$ cat config.mk
export PLATFORM = ihp-sg13g2
export DESIGN_NAME = linked_list_drain
export DESIGN_NICKNAME = d
export VERILOG_FILES = /design/src/rtl/linked_list_drain.sv
export SDC_FILE = /design/constraint.sdc
export NUM_CORES = 1
export LEC_CHECK = 0
export BUFFER_PORTS_ARGS = -buffer_cell sg13g2_buf_1
export CORE_AREA = 20 20 83 86
export DETAILED_ROUTE_END_ITERATION = 16
export DIE_AREA = 0 0 103 106
export PLACE_DENSITY = 0.84
export SYNTH_ARGS = -nofsm -noshare
export SYNTH_HDL_FRONTEND = slang
export SYNTH_SLANG_ARGS = --single-unit
$ cat constraint.sdc
create_clock -name clk -period 1.6 [get_ports clk]
set_input_delay 0.32 -clock clk [delete_from_list [all_inputs] [get_ports clk]]
set_output_delay 0.32 -clock clk [all_outputs]
set_load 0.02 [all_outputs]
$ cat src/rtl/linked_list_drain.sv
// Drains a shared linked-list FIFO round-robin across its logical queues into a 2-entry in-order output buffer.
// Latency: the pop strobe and its capture share one edge; a word popped into an empty buffer is presented the next cycle.
// Backpressure: out_valid/out_ready handshake; pop stalls only when both buffer slots are full and nothing drains this cycle.
//
// Ports:
//   clk, rst           clock and synchronous active-high reset
//   fifo_empty         per-queue empty flags from the shared FIFO
//   fifo_data          head word of the queue addressed by pop_sel (same-cycle)
//   pop, pop_sel       pop strobe and selected queue index
//   out_valid/ready    downstream handshake
//   out_data, out_sel  oldest buffered word and its source queue (zero when the buffer is empty)
//   pop_count          pops since reset, modulo 256
module linked_list_drain #(
    parameter int WIDTH     = 4,
    parameter int NUM_FIFOS = 2,
    parameter int SEL_WIDTH = (NUM_FIFOS > 1) ? $clog2(NUM_FIFOS) : 1
) (
    input  logic                 clk,
    input  logic                 rst,
    input  logic [NUM_FIFOS-1:0] fifo_empty,
    input  logic [WIDTH-1:0]     fifo_data,
    output logic                 pop,
    output logic [SEL_WIDTH-1:0] pop_sel,
    output logic                 out_valid,
    input  logic                 out_ready,
    output logic [WIDTH-1:0]     out_data,
    output logic [SEL_WIDTH-1:0] out_sel,
    output logic [7:0]           pop_count
);

    typedef struct packed {
        logic [SEL_WIDTH-1:0] sel;
        logic [WIDTH-1:0]     data;
    } entry_t;

    // slot0 is always the head; slot1 is only meaningful when occ == 2.
    entry_t               slot0;
    entry_t               slot1;
    logic [1:0]           occ;
    logic [SEL_WIDTH-1:0] rr_ptr;

    logic                   any_nonempty;
    logic                   deq;
    logic                   enq;
    logic [SEL_WIDTH-1:0]   rr_next;
    entry_t                 new_entry;
    logic [2*NUM_FIFOS-1:0] nonempty_x2;
    logic [2*NUM_FIFOS-1:0] rotated;
    int                     first_off;
    int                     sel_sum;

    // Round-robin pick: duplicate the non-empty mask and shift it down by
    // rr_ptr so bit k of the result is queue (rr_ptr + k) mod NUM_FIFOS.
    // The lowest set bit is the winner; with nothing set the offset stays 0,
    // which leaves pop_sel parked on rr_ptr.
    always_comb begin
        nonempty_x2 = {~fifo_empty, ~fifo_empty};
        rotated     = nonempty_x2 >> rr_ptr;
        first_off   = 0;
        for (int i = NUM_FIFOS - 1; i >= 0; i--) begin
            if (rotated[i]) begin
                first_off = i;
            end
        end
        sel_sum = int'(rr_ptr) + first_off;
        if (sel_sum >= NUM_FIFOS) begin
            sel_sum = sel_sum - NUM_FIFOS;
        end
        pop_sel = SEL_WIDTH'(sel_sum);
    end

    always_comb begin
        if (int'(pop_sel) == NUM_FIFOS - 1) begin
            rr_next = '0;
        end else begin
            rr_next = pop_sel + SEL_WIDTH'(1);
        end
    end

    assign any_nonempty = ~(&fifo_empty);
    assign out_valid    = (occ != 2'd0);
    assign deq          = out_valid & out_ready;

    // A full buffer can still accept a pop when the head leaves in the same
    // cycle; this is what sustains one pop per cycle with out_ready high.
    assign pop = ~rst & any_nonempty & ((occ != 2'd2) | deq);
    assign enq = pop;

    assign new_entry.sel  = pop_sel;
    assign new_entry.data = fifo_data;

    // Mask the head so the outputs read zero whenever nothing is buffered.
    assign out_data = out_valid ? slot0.data : '0;
    assign out_sel  = out_valid ? slot0.sel  : '0;

    always_ff @(posedge clk) begin
        if (rst) begin
            occ       <= 2'd0;
            slot0     <= '0;
            slot1     <= '0;
            rr_ptr    <= '0;
            pop_count <= 8'd0;
        end else begin
            if (pop) begin
                rr_ptr    <= rr_next;
                pop_count <= pop_count + 8'd1;
            end

            case ({enq, deq})
                2'b10: begin
                    if (occ == 2'd0) begin
                        slot0 <= new_entry;
                    end else begin
                        slot1 <= new_entry;
                    end
                    occ <= occ + 2'd1;
                end
                2'b01: begin
                    slot0 <= slot1;
                    slot1 <= '0;
                    occ   <= occ - 2'd1;
                end
                2'b11: begin
                    // Occupancy unchanged; the new word lands behind whatever
                    // survives the dequeue so order is preserved.
                    if (occ == 2'd1) begin
                        slot0 <= new_entry;
                    end else begin
                        slot0 <= slot1;
                        slot1 <= new_entry;
                    end
                end
                default: begin
                end
            endcase
        end
    end

endmodule

Yosys cells after proc, flatten, opt, wreduce, memory -nomap -nowiden --
Index checks and enable logic that the tools add are counted. Widths: inputs -> output; s select.
Operators by class: reductions and logical operators 7, shift-type cells 1, bitwise gates (word level) 7, eq/ne operators 8, $add $sub $neg 6, divide/modulo/power cells 0, multiply operators 0, magnitude comparators 1, muxes and demuxes 13
Operator list (count):
- $pmux 5 s3 | 2
- $mux 5 | 4
- $add 8x1->8 const B | 1
- $ne 2x2->1 const B | 4
- $mux 1 | 5
- $eq 2x1->1 const B | 2
- $eq 2x2->1 const B | 2
- $mux 4 | 1
- $pmux 2 s2 | 1
- $reduce_and 2->1 | 2
- $reduce_bool 2->1 | 2
- $shr 4x1->2 | 1
- $and 1x1->1 | 3
- $reduce_and 3->1 | 1
- $reduce_bool 3->1 | 1
- $add 1x1->2 | 1
- $add 2x1->2 const B | 1
- $ge 2x2->1 const B | 1
- $logic_not 2->1 | 1
- $not 1->1 | 2
- $not 2->2 | 1
- $sub 2x1->2 const B | 1
- $add 1x1->1 const B | 1
- $or 1x1->1 | 1
- $sub 1x1->1 const B | 1
Word-level totals: output and inout port bits 16, memories kept 0, logic and storage cells 50, bits in latches 0, bits of input ports 9, register bits 21, RAM bits 0, memory bits (read-only) 0

Longest topological paths before layout --
depth after elaboration 9, mapped depth 6, gate-level depth less buffers 4

Worst setup path after synthesis --
No wires, ideal clock.
path kind input to register, from input port fifo_empty[1], to register pop_count[6], stages on the path 6, library setup time 0.118 ns, path buffers 2, arrival 0.979 ns, data required time 1.482 ns, path slack 0.503 ns, path through buf_8 a21o_1 a21oi_2 buf_8 nand4_1 mux2_1
On the way: longest elaborated chain between the ends 4
Ends and longest elaborated chain:
- from (decl) | RTL line 20 | input logic [NUM_FIFOS-1:0] fifo_empty,
- $reduce_and 2->1 | RTL line 80 | assign any_nonempty = ~(&fifo_empty);
- $not 1->1 | RTL line 80
- $and 1x1->1 (2 in a row) | RTL line 86 | assign pop = ~rst & any_nonempty & ((occ != 2'd2) | deq);
- via pop | RTL line 22 | output logic pop,
- to (signal assigned) | RTL line 106 | pop_count <= pop_count + 8'd1;
- to (decl) | RTL line 28 | output logic [7:0] pop_count
The timed path passes the listed nets, and every way through them passes these cells. A chain may end at the register's enable or synchronous reset.

Worst setup path in the final report --
from input port fifo_empty[1], to output port pop_sel
On the way: longest elaborated chain between the ends 7, elaborated cells on any way between the ends 8, those cells by class add/sub: 2; order compare: 1; shift: 1; mux: 3; bitwise: 1
Ends and longest elaborated chain:
- $not 2->2 (*) | RTL line 57 | nonempty_x2 = {~fifo_empty, ~fifo_empty};
- $shr 4x1->2 (*) | RTL line 58 | rotated = nonempty_x2 >> rr_ptr;
- $mux 1 | RTL line 61 | if (rotated[i]) begin
- $mux 1 (*) | RTL line 61
- $add 1x1->2 (*) | RTL line 65 | sel_sum = int'(rr_ptr) + first_off;
- $ge 2x2->1 or $sub 1x1->1 (tied branches) | RTL line 66, 67
- $mux 1 (*) | RTL line 66 | if (sel_sum >= NUM_FIFOS) begin
- to (decl) | RTL line 23 | output logic [SEL_WIDTH-1:0] pop_sel,
Every way passes the cells marked *; elsewhere a longest branch is shown, timed or not.

==> run_results.csv <==
group,metric,value,unit
layout,n_antenna_cell,0,
status,outcome,"complete, no violations",
power_and_ir_drop,pwr-share-clk,0.169,
routing,via_count,1063,
job,cap_viol_max_count,0,
timing,drv_fanout,0,
clock_tree,ctsHoldBuffers,0,
setup_path,timing.rr.start,"occ[0]",
clock_tree,clk_pin_slew_worst_paths,0.06,ns
placed_design,place_inst,185,
placed_design,dp_hpwl,3140,um
clock_tree,ctsResizeCount,0,
clock_tree,cts_setup_buffers,0,
setup_path,cp_data_required_time,1.28,ns
floorplan,boundaryPins,25,
timing,rsz0062_at_grt,"no",
clock_tree,cts_tree,"done",
worst_hold_path,min_delay_worst_endpoint,"slot0[4]",
worst_hold_path,worstHoldStart,"slot0[4]",
floorplan,tap_cells,0,
timing,hold_viol_final,0,
routing,antenna_left,0,
timing,fin_tns_setup,0,ns
floorplan,row_count,16,
setup_path,cp-start-kind,"primary input",
floorplan,die_h,106,um
power_and_ir_drop,report.power.total,1.09,mW
clock_tree,htree_levels,2,
placed_design,place_congestion,0.513,
timing,drv_slew,0,
placed_design,dpl-instance-area,0.00254,mm2
routing,drt-vias-per-instance,5.51,
setup_path,arrival,0.94,ns
clock_tree,ctsRootBufferMaster,"buf_2",
worst_hold_path,min_delay_path_depth,2,
power_and_ir_drop,ir_worst_vdd,3.00,mV
setup_path,rrSetupSlack,0.57,ns
yosys,syn_inst,142,
yosys,ys_ff_latch,21,
power_and_ir_drop,switching_share,0.198,
yosys,yosys_warnings,1,
setup_path,cp-end-kind,"output port",
yosys,yosysUniqueCellTypes,26,
layout,num-fill-cells,207,
timing,worstMarginPinSlew,0.338,ns
clock_tree,clockBufferDepth,2,
power_and_ir_drop,sequentialPowerShare,0.697,
clock_tree,numCtsBuffers,5,
routing,drt_wl_total,3900,um
routing,wl_per_cell,20.2,um
timing,fmax,791,MHz
timing,skew,0.00672,ns
setup_path,cp-startpoint,"fifo_empty[1]",
power_and_ir_drop,p_per_area,421,mW/mm2
floorplan,die_w,103,um
layout,nets,201,
clock_tree,insertion_delay,0.20,ns
global_routing,grt_usage,0.0550,
timing,slew_headroom,0.865,
setup_path,critical_path.max_fanout,6,
global_routing,grt_pass1_wl,6520,um
setup_path,path_cells,"buf_1 > buf_1 > nand2b_1 > a21oi_1 > inv_1 > buf_1",
global_routing,grt_max_degree,9,
setup_path,slowest_delay,0.15,ns
routing,firstDrtPassIters,4,
setup_path,cpMaxStageDelayCell,"a21oi_1",
floorplan,dieArea,0.0109,mm2
layout,final_cell_count_no_fill,193,
layout,areaGrowthSynthToFinish,13.4,%
setup_path,r2r_end,"pop_count[7]",
setup_path,worst-setup-path-type,"primary input to output port",
global_routing,grt_pass1_vias,1058,
clock_tree,cts.sinks,21,
routing,drt_iter0_markers,73,
setup_path,r2r_cells,5,
timing,fin_crit_sh,0.790,
timing,layout_min_cycle_time,1.26,ns
yosys,synth_area,0.00229,mm2
floorplan,initial_core_util,0.607,
global_routing,overflow,0,
worst_hold_path,min_path_type,"flip-flop to flip-flop",
power_and_ir_drop,p_leak,81.1,nW
setup_path,cp_top_family,"buffers and inverters",
setup_path,cp_num_buf_inv,4,
timing,finalSetupViolCount,0,
yosys,synth.avg_cell_area,16.1,um2
routing,drc,0,
yosys,yosysSeqAreaShare,0.449,
placed_design,io_buffer_count,24,
power_and_ir_drop,power.switching,216,uW
power_and_ir_drop,p_int,877,uW
floorplan,fp.coreArea,0.00377,mm2
global_routing,antenna_found_initial,0,
layout,fin_area,0.00260,mm2
layout,drive_gt1_frac,0.0363,
setup_path,critical_path.most_common_cell,"buf_1",
power_and_ir_drop,combinationalPowerShare,0.135,
routing by layer:
metal   share of wire  GRT usage  vias to the layer above  routed length, um
Metal4          0.046    0.00138                        0                181
Metal2           0.56      0.151                      465               2180
Metal1              -          -                      568                  -
Metal5              0          0                        -                  0
Metal3           0.40     0.0787                       30               1540
worst max path at each step:
stage / to / slack [ns] / cells past startpoint
3_3_place_gp: pop_count[7] / 0.35 / 6
3_5_place_dp: pop_count[7] / 0.29 / 6
4_1_cts: pop_sel / 0.33 / 6
6_report: pop_sel / 0.34 / 6
5_1_grt: pop_sel / 0.25 / 6
2_1_floorplan: pop_count[6] / 0.50 / 6
synth_stat cells:
cell type | number | share of area
nor4_1 | 6 | 0.029
a21oi_1 | 8 | 0.032
buf_8 | 3 | 0.031
nor2_1 | 19 | 0.060
nand4_1 | 3 | 0.014
and3_1 | 2 | 0.011
and4_1 | 1 | 0.0063
buf_4 | 2 | 0.013
buf_2 | 2 | 0.0079
and2_1 | 10 | 0.040
nand3_1 | 6 | 0.024
a21o_1 | 2 | 0.011
o21ai_1 | 3 | 0.012
tiehi | 1 | 0.0032
or2_1 | 1 | 0.0040
mux2_1 | 14 | 0.11
buf_1 | 4 | 0.013
a21oi_2 | 1 | 0.0063
dfrbpq_1 | 21 | 0.45
or3_2 | 1 | 0.0063
nor3_1 | 6 | 0.024
inv_1 | 9 | 0.021
nand2_1 | 2 | 0.0063
nor2b_1 | 10 | 0.040
xnor2_1 | 3 | 0.019
nand2b_1 | 2 | 0.0079
flip-flops by register name, indices dropped and copies added (netlist names):
signal and count:
slot0 5, rr_ptr 1, pop_count 8, slot1 5
occ 2
tightest hold or removal path, cell delays in order (launching register included):
cell	delay (ns)
dfrbpq_1	0.19
nor2_1	0.06
nor4_1	0.04
power by group through the flow:
stage	logic, mW	registers [mW]	clock network (mW)
detailed placement	0.146	0.776	0
finish	0.147	0.762	0.184
global placement	0.142	0.774	0
global route	0.165	0.764	0.209
floorplan	0.126	0.771	0
CTS	0.147	0.762	0.189
area by class of cell:
cell class / count / area (um2) / share of cell area
sequential: 21 / 1030 / 0.396
inverter: 9 / 49.0 / 0.0189
multi-input combinational: 100 / 1060 / 0.408
timing repair buffer: 34 / 247 / 0.0950
clock buffer: 5 / 45.4 / 0.0175
tie: 21 / 152 / 0.0587
clock inverter: 3 / 16.3 / 0.00628
kinds of logic (layout without fill, tap and decap cells):
logic type | Yosys count | after routing | share of synthesized area
XOR/XNOR | 3 | 3 | 0.0190
AO/OA/AOI/OAI | 14 | 14 | 0.0610
multiplexers | 14 | 14 | 0.111
other | 1 | 21 | 0.00317
flip-flops | 21 | 21 | 0.449
buffers and inverters | 20 | 51 | 0.0855
AND/OR/NAND/NOR | 69 | 69 | 0.272
layout by cell type (no fill, tap or decap), types with 6 or more instances in the layout:
cell type  instances
a21oi_1            8
and2_1            10
buf_1             34
dfrbpq_1          21
inv_1             12
mux2_1            14
nand3_1            6
nor2_1            19
nor2b_1           10
nor3_1             6
nor4_1             6
tiehi             21
per-stage QoR:
| step | util | setup WS, ns | hold slack [ns] |
|---|---|---|---|
| finish | 0.688 | 0.336 | 0.320 |
| global route | 0.688 | 0.252 | 0.311 |
| CTS | 0.688 | 0.325 | 0.318 |
| detailed placement | 0.672 | 0.287 | 0.303 |
| global placement | 0.672 | 0.347 | 0.303 |
| floorplan | - | 0.503 | 0.286 |
Note: power is estimated with default switching activity, not from simulation.
